===== config.mk =====
export PLATFORM = asap7
export DESIGN_NAME = brt_queue_flat
export DESIGN_NICKNAME = d
export VERILOG_FILES = /design/src/rtl/brt_pkg.sv /design/src/rtl/brt_queue_if.sv /design/src/rtl/brt_cam_match.sv /design/src/rtl/brt_queue.sv /design/src/flat_wrapper.sv
export SDC_FILE = /design/constraint.sdc
export NUM_CORES = 2
export LEC_CHECK = 0
export ABC_CLOCK_PERIOD_IN_PS = 780
export BUFFER_PORTS_ARGS = -buffer_cell BUFx2_ASAP7_75t_R
export CAP_MARGIN = 30
export CORE_ASPECT_RATIO = 2
export CORE_MARGIN = 0.5
export CORE_UTILIZATION = 60
export CORNER = BC
export DETAILED_ROUTE_END_ITERATION = 10
export HOLD_SLACK_MARGIN = 6.0
export PLACE_DENSITY = 0.79
export SYNTH_ARGS = -nofsm -noshare
export SYNTH_HDL_FRONTEND = slang
export SYNTH_SLANG_ARGS = --single-unit

===== constraint.sdc =====
# times in ps, capacitances in fF
create_clock -name clk -period 780 [get_ports clk]
set_input_delay 156 -clock clk [delete_from_list [all_inputs] [get_ports clk]]
set_output_delay 156 -clock clk [all_outputs]
set_load 2 [all_outputs]

===== src/rtl/brt_pkg.sv =====
// Shared types and defaults for the branch resolution queue.
package brt_pkg;

    localparam int BRT_DEPTH   = 16;
    localparam int BRT_ROBSIZE = 8;
    localparam int BRT_NRES    = 2;

    // Widest ROB tag an entry can hold. Narrower tags are zero-extended on
    // the way in, so ROBSIZE must not exceed this.
    localparam int BRT_ROBW    = 16;

    typedef struct packed {
        logic                valid;
        logic                resolved;
        logic [BRT_ROBW-1:0] rob;
        logic [31:0]         pc;
        logic [31:0]         target_pre;
        logic                taken_pre;
        logic [31:0]         target_cal;
        logic                taken_cal;
        logic                is_ret;
    } brt_entry_t;

    // Prediction was wrong in direction, or taken to the wrong place.
    function automatic logic brt_miss_pre(input brt_entry_t e);
        return (e.taken_cal != e.taken_pre) ||
               (e.taken_cal && (e.target_cal != e.target_pre));
    endfunction

    // Architecturally correct next PC for the branch.
    function automatic logic [31:0] brt_cal_target(input brt_entry_t e);
        return e.taken_cal ? e.target_cal : (e.pc + 32'd4);
    endfunction

endpackage


===== src/rtl/brt_queue_if.sv =====
// Allocate / resolve / commit / predictor-update bundle of the branch queue.
interface brt_queue_if #(
    parameter int DEPTH   = 16,
    parameter int ROBSIZE = 8,
    parameter int NRES    = 2
);
    // allocate
    logic                        i_wr_en;
    logic [ROBSIZE-1:0]          i_wr_rob_addr;
    logic [31:0]                 i_wr_pc;
    logic [31:0]                 i_wr_target_pre;
    logic                        i_wr_taken_pre;
    logic                        i_wr_is_ret;
    logic                        o_full;
    logic                        o_empty;
    logic [$clog2(DEPTH):0]      o_count;
    // resolve
    logic [NRES-1:0]             i_res_v;
    logic [NRES*ROBSIZE-1:0]     i_res_rob_addr;
    logic [NRES-1:0]             i_res_taken;
    logic [NRES*32-1:0]          i_res_target;
    logic [NRES-1:0]             o_res_ack;
    // commit
    logic                        i_commit;
    logic [ROBSIZE-1:0]          i_commit_rob_addr;
    logic                        o_commit_done;
    logic                        o_commit_miss_pre;
    logic [31:0]                 o_commit_cal_target;
    // predictor update
    logic                        o_btb_write_en;
    logic [31:0]                 o_btb_write_pc;
    logic [31:0]                 o_btb_write_target;
    logic                        o_btb_write_is_ret;
    logic                        o_bht_write_en;
    logic [31:0]                 o_bht_write_pc;
    logic                        o_bht_write_taken;

    modport master (
        output i_wr_en, i_wr_rob_addr, i_wr_pc, i_wr_target_pre, i_wr_taken_pre, i_wr_is_ret,
        output i_res_v, i_res_rob_addr, i_res_taken, i_res_target,
        output i_commit, i_commit_rob_addr,
        input  o_full, o_empty, o_count, o_res_ack,
        input  o_commit_done, o_commit_miss_pre, o_commit_cal_target,
        input  o_btb_write_en, o_btb_write_pc, o_btb_write_target, o_btb_write_is_ret,
        input  o_bht_write_en, o_bht_write_pc, o_bht_write_taken
    );

    modport slave (
        input  i_wr_en, i_wr_rob_addr, i_wr_pc, i_wr_target_pre, i_wr_taken_pre, i_wr_is_ret,
        input  i_res_v, i_res_rob_addr, i_res_taken, i_res_target,
        input  i_commit, i_commit_rob_addr,
        output o_full, o_empty, o_count, o_res_ack,
        output o_commit_done, o_commit_miss_pre, o_commit_cal_target,
        output o_btb_write_en, o_btb_write_pc, o_btb_write_target, o_btb_write_is_ret,
        output o_bht_write_en, o_bht_write_pc, o_bht_write_taken
    );

endinterface


===== src/rtl/brt_cam_match.sv =====
// One resolve channel's tag search over all queue entries; the lowest
// matching entry index wins if a tag is present more than once.
module brt_cam_match #(
    parameter int DEPTH = 16,
    parameter int TAGW  = 16,
    localparam int IW   = $clog2(DEPTH)
) (
    input  logic [DEPTH-1:0]           valid,
    input  logic [DEPTH-1:0][TAGW-1:0] tags,
    input  logic                       req_v,
    input  logic [TAGW-1:0]            req_tag,
    output logic [DEPTH-1:0]           hit_oh,
    output logic                       hit,
    output logic [IW-1:0]              hit_idx
);

    // Scan high to low so the last (lowest) match overwrites earlier ones.
    always_comb begin
        hit_oh  = '0;
        hit     = 1'b0;
        hit_idx = '0;
        for (int i = DEPTH - 1; i >= 0; i--) begin
            if (req_v && valid[i] && (tags[i] == req_tag)) begin
                hit       = 1'b1;
                hit_idx   = IW'(i);
                hit_oh    = '0;
                hit_oh[i] = 1'b1;
            end
        end
    end

endmodule


===== src/rtl/brt_queue.sv =====
// Branch resolution queue: in-order allocate, out-of-order resolve by ROB
// tag on NRES channels, in-order commit with predictor update.
module brt_queue
    import brt_pkg::*;
#(
    parameter int DEPTH   = BRT_DEPTH,
    parameter int ROBSIZE = BRT_ROBSIZE,
    parameter int NRES    = BRT_NRES
) (
    input  logic       clk,
    input  logic       rstn,
    input  logic       i_flush,
    brt_queue_if.slave bus
);

    localparam int PW = $clog2(DEPTH);
    localparam int CW = PW + 1;

    brt_entry_t                        ent [DEPTH];
    logic [PW-1:0]                     head;
    logic [PW-1:0]                     tail;
    logic [CW-1:0]                     count;

    logic [DEPTH-1:0]                  ent_v;
    logic [DEPTH-1:0][BRT_ROBW-1:0]    ent_rob;
    logic [NRES-1:0][BRT_ROBW-1:0]     res_tag;
    logic [NRES-1:0][31:0]             res_tgt;
    logic [NRES-1:0][DEPTH-1:0]        hit_oh;
    logic [NRES-1:0]                   hit;
    logic [NRES-1:0][PW-1:0]           hit_idx;
    logic [NRES-1:0]                   ack;
    logic [DEPTH-1:0]                  claimed;

    logic                              full;
    logic                              wr_ok;
    logic                              commit_ok;
    brt_entry_t                        head_e;

    assign full         = (count == CW'(DEPTH));
    assign wr_ok        = bus.i_wr_en && !full;
    assign bus.o_full   = full;
    assign bus.o_empty  = (count == '0);
    assign bus.o_count  = count;

    // Flatten entry state and unpack the per-channel resolve buses.
    always_comb begin
        ent_v   = '0;
        ent_rob = '0;
        res_tag = '0;
        res_tgt = '0;
        for (int e = 0; e < DEPTH; e++) begin
            ent_v[e]   = ent[e].valid;
            ent_rob[e] = ent[e].rob;
        end
        for (int c = 0; c < NRES; c++) begin
            res_tag[c] = BRT_ROBW'(bus.i_res_rob_addr[c*ROBSIZE +: ROBSIZE]);
            res_tgt[c] = bus.i_res_target[c*32 +: 32];
        end
    end

    for (genvar c = 0; c < NRES; c++) begin : g_cam
        brt_cam_match #(
            .DEPTH (DEPTH),
            .TAGW  (BRT_ROBW)
        ) u_cam (
            .valid   (ent_v),
            .tags    (ent_rob),
            .req_v   (bus.i_res_v[c]),
            .req_tag (res_tag[c]),
            .hit_oh  (hit_oh[c]),
            .hit     (hit[c]),
            .hit_idx (hit_idx[c])
        );
    end

    // Lowest channel claims an entry; higher channels hitting it get no ack.
    // Acked channels therefore always target distinct entries.
    always_comb begin
        ack     = '0;
        claimed = '0;
        for (int c = 0; c < NRES; c++) begin
            ack[c] = hit[c] && ((hit_oh[c] & claimed) == '0);
            if (ack[c]) claimed = claimed | hit_oh[c];
        end
    end

    assign bus.o_res_ack = rstn ? ack : '0;

    // Head commit check and predictor-update outputs; zero unless committing.
    always_comb begin
        head_e    = ent[head];
        commit_ok = rstn && bus.i_commit && head_e.valid && head_e.resolved &&
                    (head_e.rob == BRT_ROBW'(bus.i_commit_rob_addr));

        bus.o_commit_done       = 1'b0;
        bus.o_commit_miss_pre   = 1'b0;
        bus.o_commit_cal_target = '0;
        bus.o_btb_write_en      = 1'b0;
        bus.o_btb_write_pc      = '0;
        bus.o_btb_write_target  = '0;
        bus.o_btb_write_is_ret  = 1'b0;
        bus.o_bht_write_en      = 1'b0;
        bus.o_bht_write_pc      = '0;
        bus.o_bht_write_taken   = 1'b0;
        if (commit_ok) begin
            bus.o_commit_done       = 1'b1;
            bus.o_commit_miss_pre   = brt_miss_pre(head_e);
            bus.o_commit_cal_target = brt_cal_target(head_e);
            bus.o_bht_write_en      = 1'b1;
            bus.o_bht_write_pc      = head_e.pc;
            bus.o_bht_write_taken   = head_e.taken_cal;
            if (head_e.taken_cal) begin
                bus.o_btb_write_en     = 1'b1;
                bus.o_btb_write_pc     = head_e.pc;
                bus.o_btb_write_target = head_e.target_cal;
                bus.o_btb_write_is_ret = head_e.is_ret;
            end
        end
    end

    // Queue state: flush behaves like reset; otherwise resolve, pop, push.
    // Resolve only touches valid entries and the pushed tail is never valid
    // when a write is accepted, so the three updates never collide except
    // resolve+pop on the head, where clearing valid is what matters.
    always_ff @(posedge clk) begin
        if (!rstn || i_flush) begin
            head  <= '0;
            tail  <= '0;
            count <= '0;
            for (int e = 0; e < DEPTH; e++) begin
                ent[e].valid    <= 1'b0;
                ent[e].resolved <= 1'b0;
            end
        end else begin
            for (int c = 0; c < NRES; c++) begin
                if (ack[c]) begin
                    ent[hit_idx[c]].resolved   <= 1'b1;
                    ent[hit_idx[c]].taken_cal  <= bus.i_res_taken[c];
                    ent[hit_idx[c]].target_cal <= res_tgt[c];
                end
            end
            if (commit_ok) begin
                ent[head].valid <= 1'b0;
                head            <= head + 1'b1;
            end
            if (wr_ok) begin
                ent[tail] <= '{valid:      1'b1,
                               resolved:   1'b0,
                               rob:        BRT_ROBW'(bus.i_wr_rob_addr),
                               pc:         bus.i_wr_pc,
                               target_pre: bus.i_wr_target_pre,
                               taken_pre:  bus.i_wr_taken_pre,
                               target_cal: 32'd0,
                               taken_cal:  1'b0,
                               is_ret:     bus.i_wr_is_ret};
                tail <= tail + 1'b1;
            end
            count <= count + CW'(wr_ok) - CW'(commit_ok);
        end
    end

endmodule


===== src/flat_wrapper.sv =====
// flat-port wrapper written by rule: the top's interface ports become plain ports
module brt_queue_flat import brt_pkg::*;
#(
    parameter int DEPTH   = BRT_DEPTH,
    parameter int ROBSIZE = BRT_ROBSIZE,
    parameter int NRES    = BRT_NRES
)
  (clk, rstn, i_flush, bus_i_wr_en, bus_i_wr_rob_addr, bus_i_wr_pc, bus_i_wr_target_pre, bus_i_wr_taken_pre, bus_i_wr_is_ret, bus_i_res_v, bus_i_res_rob_addr, bus_i_res_taken, bus_i_res_target, bus_i_commit, bus_i_commit_rob_addr, bus_o_full, bus_o_empty, bus_o_count, bus_o_res_ack, bus_o_commit_done, bus_o_commit_miss_pre, bus_o_commit_cal_target, bus_o_btb_write_en, bus_o_btb_write_pc, bus_o_btb_write_target, bus_o_btb_write_is_ret, bus_o_bht_write_en, bus_o_bht_write_pc, bus_o_bht_write_taken);
  brt_queue_if #(.DEPTH(DEPTH), .ROBSIZE(ROBSIZE), .NRES(NRES)) bus_i ();
  input  logic clk;
  input  logic rstn;
  input  logic i_flush;
  input wire logic [$bits(bus_i.i_wr_en)-1:0] bus_i_wr_en;
  input wire logic [$bits(bus_i.i_wr_rob_addr)-1:0] bus_i_wr_rob_addr;
  input wire logic [$bits(bus_i.i_wr_pc)-1:0] bus_i_wr_pc;
  input wire logic [$bits(bus_i.i_wr_target_pre)-1:0] bus_i_wr_target_pre;
  input wire logic [$bits(bus_i.i_wr_taken_pre)-1:0] bus_i_wr_taken_pre;
  input wire logic [$bits(bus_i.i_wr_is_ret)-1:0] bus_i_wr_is_ret;
  input wire logic [$bits(bus_i.i_res_v)-1:0] bus_i_res_v;
  input wire logic [$bits(bus_i.i_res_rob_addr)-1:0] bus_i_res_rob_addr;
  input wire logic [$bits(bus_i.i_res_taken)-1:0] bus_i_res_taken;
  input wire logic [$bits(bus_i.i_res_target)-1:0] bus_i_res_target;
  input wire logic [$bits(bus_i.i_commit)-1:0] bus_i_commit;
  input wire logic [$bits(bus_i.i_commit_rob_addr)-1:0] bus_i_commit_rob_addr;
  output wire logic [$bits(bus_i.o_full)-1:0] bus_o_full;
  output wire logic [$bits(bus_i.o_empty)-1:0] bus_o_empty;
  output wire logic [$bits(bus_i.o_count)-1:0] bus_o_count;
  output wire logic [$bits(bus_i.o_res_ack)-1:0] bus_o_res_ack;
  output wire logic [$bits(bus_i.o_commit_done)-1:0] bus_o_commit_done;
  output wire logic [$bits(bus_i.o_commit_miss_pre)-1:0] bus_o_commit_miss_pre;
  output wire logic [$bits(bus_i.o_commit_cal_target)-1:0] bus_o_commit_cal_target;
  output wire logic [$bits(bus_i.o_btb_write_en)-1:0] bus_o_btb_write_en;
  output wire logic [$bits(bus_i.o_btb_write_pc)-1:0] bus_o_btb_write_pc;
  output wire logic [$bits(bus_i.o_btb_write_target)-1:0] bus_o_btb_write_target;
  output wire logic [$bits(bus_i.o_btb_write_is_ret)-1:0] bus_o_btb_write_is_ret;
  output wire logic [$bits(bus_i.o_bht_write_en)-1:0] bus_o_bht_write_en;
  output wire logic [$bits(bus_i.o_bht_write_pc)-1:0] bus_o_bht_write_pc;
  output wire logic [$bits(bus_i.o_bht_write_taken)-1:0] bus_o_bht_write_taken;
  assign bus_i.i_wr_en = bus_i_wr_en;
  assign bus_i.i_wr_rob_addr = bus_i_wr_rob_addr;
  assign bus_i.i_wr_pc = bus_i_wr_pc;
  assign bus_i.i_wr_target_pre = bus_i_wr_target_pre;
  assign bus_i.i_wr_taken_pre = bus_i_wr_taken_pre;
  assign bus_i.i_wr_is_ret = bus_i_wr_is_ret;
  assign bus_i.i_res_v = bus_i_res_v;
  assign bus_i.i_res_rob_addr = bus_i_res_rob_addr;
  assign bus_i.i_res_taken = bus_i_res_taken;
  assign bus_i.i_res_target = bus_i_res_target;
  assign bus_i.i_commit = bus_i_commit;
  assign bus_i.i_commit_rob_addr = bus_i_commit_rob_addr;
  assign bus_o_full = bus_i.o_full;
  assign bus_o_empty = bus_i.o_empty;
  assign bus_o_count = bus_i.o_count;
  assign bus_o_res_ack = bus_i.o_res_ack;
  assign bus_o_commit_done = bus_i.o_commit_done;
  assign bus_o_commit_miss_pre = bus_i.o_commit_miss_pre;
  assign bus_o_commit_cal_target = bus_i.o_commit_cal_target;
  assign bus_o_btb_write_en = bus_i.o_btb_write_en;
  assign bus_o_btb_write_pc = bus_i.o_btb_write_pc;
  assign bus_o_btb_write_target = bus_i.o_btb_write_target;
  assign bus_o_btb_write_is_ret = bus_i.o_btb_write_is_ret;
  assign bus_o_bht_write_en = bus_i.o_bht_write_en;
  assign bus_o_bht_write_pc = bus_i.o_bht_write_pc;
  assign bus_o_bht_write_taken = bus_i.o_bht_write_taken;
  brt_queue #(.DEPTH(DEPTH), .ROBSIZE(ROBSIZE), .NRES(NRES)) u_core (.clk(clk), .rstn(rstn), .i_flush(i_flush), .bus(bus_i));
endmodule

# Word level (Yosys, flattened, before mapping)
# Memory sizes are Yosys's and may differ from the RTL's. A register that Yosys moved wholly into a read port is not among the register bits.
# Cells that the tools add are included.
# classes
reduce_logical,81
addsub,5
n_bitwise,1
n_eq_ne,36
muxes,139
# op_table
operator,count
$eq A16 B8 Y1,33
$mux W16,33
$mux W109,4
$reduce_or A109 Y1,4
$mux W32,7
$mux W4,40
$logic_and A1 B1 Y1,71
$mux W1,52
$add A32 B3 Y32 const B,1
$ne A32 B32 Y1,1
$and A16 B16 Y16,1
$logic_not A16 Y1,1
$add A4 B1 Y4 const B,2
$add A5 B1 Y5,1
$eq A5 B5 Y1 const B,1
$logic_not A5 Y1,1
$sub A5 B1 Y5,1
$mux W2,2
$mux W3,1
$logic_not A1 Y1,2
$logic_or A1 B1 Y1,2
$ne A1 B1 Y1,1
# word_totals
word_cells,266
input_bits,171
reg_bits,13
out_inout_bits,143
ramBits,1744
n_memories,1
# memory_table
name,words,width,read_ports,rd_clocked_by_memory_dff,write_ports,line,rtl
u_core.ent,16,109,17,1,16,brt_queue.sv:19,brt_entry_t ent [DEPTH];

# Longest topological paths before layout
# An unclocked memory read counts as a cell.
# logic_depth
depth_word,28
mapped_depth,20
mapped_depth_nobuf,16

# Hierarchy
# From an unflattened synthesis, not the netlist that was laid out.
# hier_totals
hier_cells,12132
area_unflattened_um2,1462.345
# by_module_without_submodules
mod,area_each_um2,instances,seq_area_each_um2,cells_per_inst
brt_queue,1338.007,1,513.508,11120
brt_cam_match,62.169,2,0.000,506

# Worst setup path after synthesis
# No wires, ideal clock.
# synth_path
path_type,input to output
start,input bus_i_res_rob_addr[1]
end,output bus_o_res_ack[1]
required_ps,624.0
path_buffers,3
cell_stages,11
path_slack_ps,244.3
arrival_time_ps,379.7
path_cell_list,BUFx6f -> BUFx12f -> XNOR2x1 -> OR4x1 -> OA33x2 -> OA211x2 -> AO32x1 -> AO22x1 -> AO221x1 -> BUFx6f -> NOR2x1
# synth_via
elab_chain_len,23
word_cells_on_any_way,69
classes_between,eq/ne: 16; mux: 34; bitwise: 1; reduce/logical: 18
# synth_lines
item,line,rtl
start: declaration,flat_wrapper.sv:20,input wire logic [$bits(bus_i.i_res_rob_addr)-1:0] bus_i_res_rob_addr;
$eq A16 B8 Y1,brt_cam_match.sv:23,if (req_v && valid[i] && (tags[i] == req_tag)) begin
$logic_and A1 B1 Y1,brt_cam_match.sv:23,
$mux W1 / $mux W16 (equally long branches) (16 in a row),brt_cam_match.sv:23,
$mux W16 *,brt_queue.sv:83,if (ack[c]) claimed = claimed | hit_oh[c];
$and A16 B16 Y16 *,brt_queue.sv:82,ack[c] = hit[c] && ((hit_oh[c] & claimed) == '0);
$logic_not A16 Y1 *,brt_queue.sv:82,
$logic_and A1 B1 Y1 *,brt_queue.sv:82,
$mux W2 *,brt_queue.sv:87,assign bus.o_res_ack = rstn ? ack : '0;
end: declaration,flat_wrapper.sv:28,output wire logic [$bits(bus_i.o_res_ack)-1:0] bus_o_res_ack;
# Mark *: on every way between the ends. The rest lies on a longest branch, timed or not.

==> results_dict.tcl <==
set metrics [dict create \
    nFillCells 12035 \
    grt_overflow 0 \
    status "finished, violations left" \
    postSynthAreaPerCell_um2 0.1209 \
    drt-wirelength-per-cell_um 3.471 \
    num_rows 254 \
    via_per_inst 9.292 \
    dp_cells 11721 \
    die_area_um2 2467 \
    power.density_nw_per_um2 5102 \
    place_congestion 0.6634 \
    synth-seq-area-share 0.3622 \
    grt_max_degree 111 \
    fin_cells 11870 \
    power.internal_mw 5.647 \
    pre_cts_ws_ps 115.1 \
    failed_checks "slew limit, setup timing" \
    start_kind "flip-flop" \
    synthCells 11732 \
    drt.antenna.violating_nets 0 \
    synthesis.area_um2 1418 \
    h-tree-depth 3 \
    synth_seq_cells 1761 \
    dr.pass1.iters 5 \
    multi_input_area_um2 775.9 \
    finClkSkew_ps 13.31 \
    cp.arrival_ps 629 \
    io_buffers 313 \
    slew_headroom -0.1367 \
    rsz0062_at_grt "false" \
    p_total_mw 7.366 \
    switchingPower_mw 1.718 \
    maxCapViolations 0 \
    n_antenna_cell 0 \
    initial_core_util 0.6029 \
    die_h_um 69.75 \
    seqCellArea_um2 513.6 \
    tritoncts "done" \
    crit_fanout 104 \
    fin_nets 11342 \
    area_delta_synth_final_pct 1.833 \
    crit_type "reg -> out" \
    coreArea_um2 2352 \
    swShare 0.2332 \
    hold_violations 0 \
    max-vdd-ir-drop_mv 3.940 \
    vias 110298 \
    async_flop_share 0 \
    period_minus_slack_ps 785.4 \
    yosysWarnings 1 \
    cts_hold_buf 0 \
    grt_pass1_wl_um 57980 \
    drc_errors 0 \
    track_usage 0.1906 \
    critPathCaptureType "output port" \
    tightestPinTransition_ps 363.7 \
    clkLatencyLatePin_ps 90 \
    hold-worst-slack_ps 45.09 \
    worst_slack_ps -5.436 \
    dp_hpwl_um 25390 \
    synthDistinctLibCells 46 \
    synth_flop_cell "DFFHQNx1" \
    wirelength_um 41200 \
    drt-initial-drc-count 3301 \
    io_pins 314 \
    power_frac_comb 0.101 \
    cts-root-buf "BUFx16f" \
    drive_gt1_frac 0.2732 \
    die_w_um 35.37 \
    power.share.clock 0.398 \
    cts.sinks 1761 \
    clockBufferDepth 3 \
    clk_pin_slew_ps 16 \
    cp.required_ps 624 \
    grt_pass1_vias 92811 \
    pwr-share-seq 0.500 \
    setup_viol 1 \
    max_freq_mhz 1273 \
    min_path_type "reg -> reg" \
    maxSlewViolCount 88 \
    syn-num-nets 11904 \
    cts_made_buffers 80 \
    power_leakage_nw 1076 \
    fin_crit_sh 1.007 \
]
-- worst max-delay path, cell delays in order (launching register included) --
cell and delay (ps):
DFFHQNx3 72, BUFx6f 30, BUFx4f 65, OA211x2 36, OR3x1 20, OA211x2 27, AO21x1 31, XOR2x2 28
OR4x1 26, OR5x1 28, OR4x1 26, OA211x2 25, BUFx2 17
-- final cells by class --
class | count | area share
clock buffer | 122 | 0.02977
clock inverter | 24 | 0.002514
inverter | 955 | 0.02901
multi-input combinational | 7833 | 0.5374
sequential | 1761 | 0.3557
tap | 636 | 0.01284
timing repair buffer | 539 | 0.03277
-- layer usage --
layer | GRT usage | vias up | wire [µm]
M7 | 0.0008442 | - | 18
M6 | 0.001178 | 10 | 50
M5 | 0.04746 | 37 | 1628
M4 | 0.07210 | 1117 | 7315
M3 | 0.3940 | 10952 | 19860
M2 | 0.4159 | 59365 | 12330
M1 | - | 38817 | -
-- cell families after synthesis --
family | share of synthesized area
buf+inv | 0.09230
flops | 0.3622
fa+ha+maj | 0.0001440
xor+xnor | 0.03041
simple gates | 0.2356
compound gates | 0.2794
-- cells in the final DEF (no fill, tap or decap), types with 15 or more instances in the layout --
master / n
BUFx2: 319
BUFx24: 84
AO32x1: 53
OA211x2: 886
OR2x2: 127
OR4x1: 54
NAND2x1: 944
NOR3x1: 15
AOI21x1: 120
XNOR2x2: 141
NOR2x1: 1064
DFFHQNx1: 1757
BUFx4f: 16
BUFx6f: 68
AND3x1: 800
INVx1: 951
NOR2x2: 15
AND4x1: 35
AND2x2: 333
BUFx12: 17
AO21x1: 1927
BUFx3: 153
OR3x1: 300
XOR2x2: 118
OA31x2: 34
AOI22x1: 15
OA21x2: 503
AO222x2: 165
INVx3: 16
OR5x1: 15
OAI21x1: 52
-- sequential cells by signal, indices dropped and copies added, names as in the netlist, named ones only --
name                cells
u_core.tail             4
u_core.bus.o_count      5
u_core.ent           1744
u_core.head             4
-- synthesized netlist by cell type, drive strengths merged (10+ instances only) --
cell,n,area share
AO21,1927,0.12
OR3,300,0.019
AOI21,120,0.0099
NOR3,15,0.0017
AOI22,15,0.0015
AND3,803,0.050
AND5,18,0.0015
DFFHQN,1761,0.36
OR5,16,0.0013
OAI21,52,0.0043
OA21,503,0.036
AND4,37,0.0027
NOR2,1079,0.067
NAND3,12,0.0014
AO32,53,0.0044
OR4,54,0.0039
AND2,343,0.021
BUF,1183,0.063
XNOR2,150,0.017
AO222,165,0.020
AO221,10,0.0010
NAND2,955,0.059
OA211,886,0.073
OA31,34,0.0052
XOR2,118,0.013
OR2,128,0.0080
INV,955,0.029
-- final timing paths --
| path | depth (start not counted) | slack (ps) | end | startpoint |
|---|---|---|---|---|
| setup / recovery | 12 | -5 | bus_o_commit_miss_pre | flip-flop |
| hold / removal | 2 | 45 | u_core.ent[3][59]$_DFFE_PP_ | u_core.ent[3][59]$_DFFE_PP_ |
| setup reg to reg | 16 | 224 | u_core.bus.o_count[4]$_SDFF_PP0_ | flip-flop |
| hold reg to reg | 2 | 45 | u_core.ent[3][59]$_DFFE_PP_ | u_core.ent[3][59]$_DFFE_PP_ |
-- power groups by stage --
stage | Sequential (mW) | Clock (mW) | Combinational (mW)
finish | 3.69 | 2.93 | 0.746
global route | 3.69 | 3.00 | 0.764
CTS | 3.69 | 2.91 | 0.734
detailed placement | 3.81 | 0 | 0.730
global placement | 3.81 | 0 | 0.725
floorplan | 3.80 | 0 | 0.627
-- metrics by stage --
step                      setup TNS, ps  area, µm²    util
after floorplan                       0       1418       -
after global placement                0       1396  0.5936
after detailed placement              0       1396  0.5938
after CTS                             0       1443  0.6137
after global routing                  0       1444  0.6140
final                            -5.436       1444  0.6140
-- what timing repair did --
item | 4_1_cts | 5_1_grt
setup buffers | 1 | 0
resized for setup | 0 | 2
endpoints found under the setup margin | 1 | 1
(Power assumes the default switching activity.)
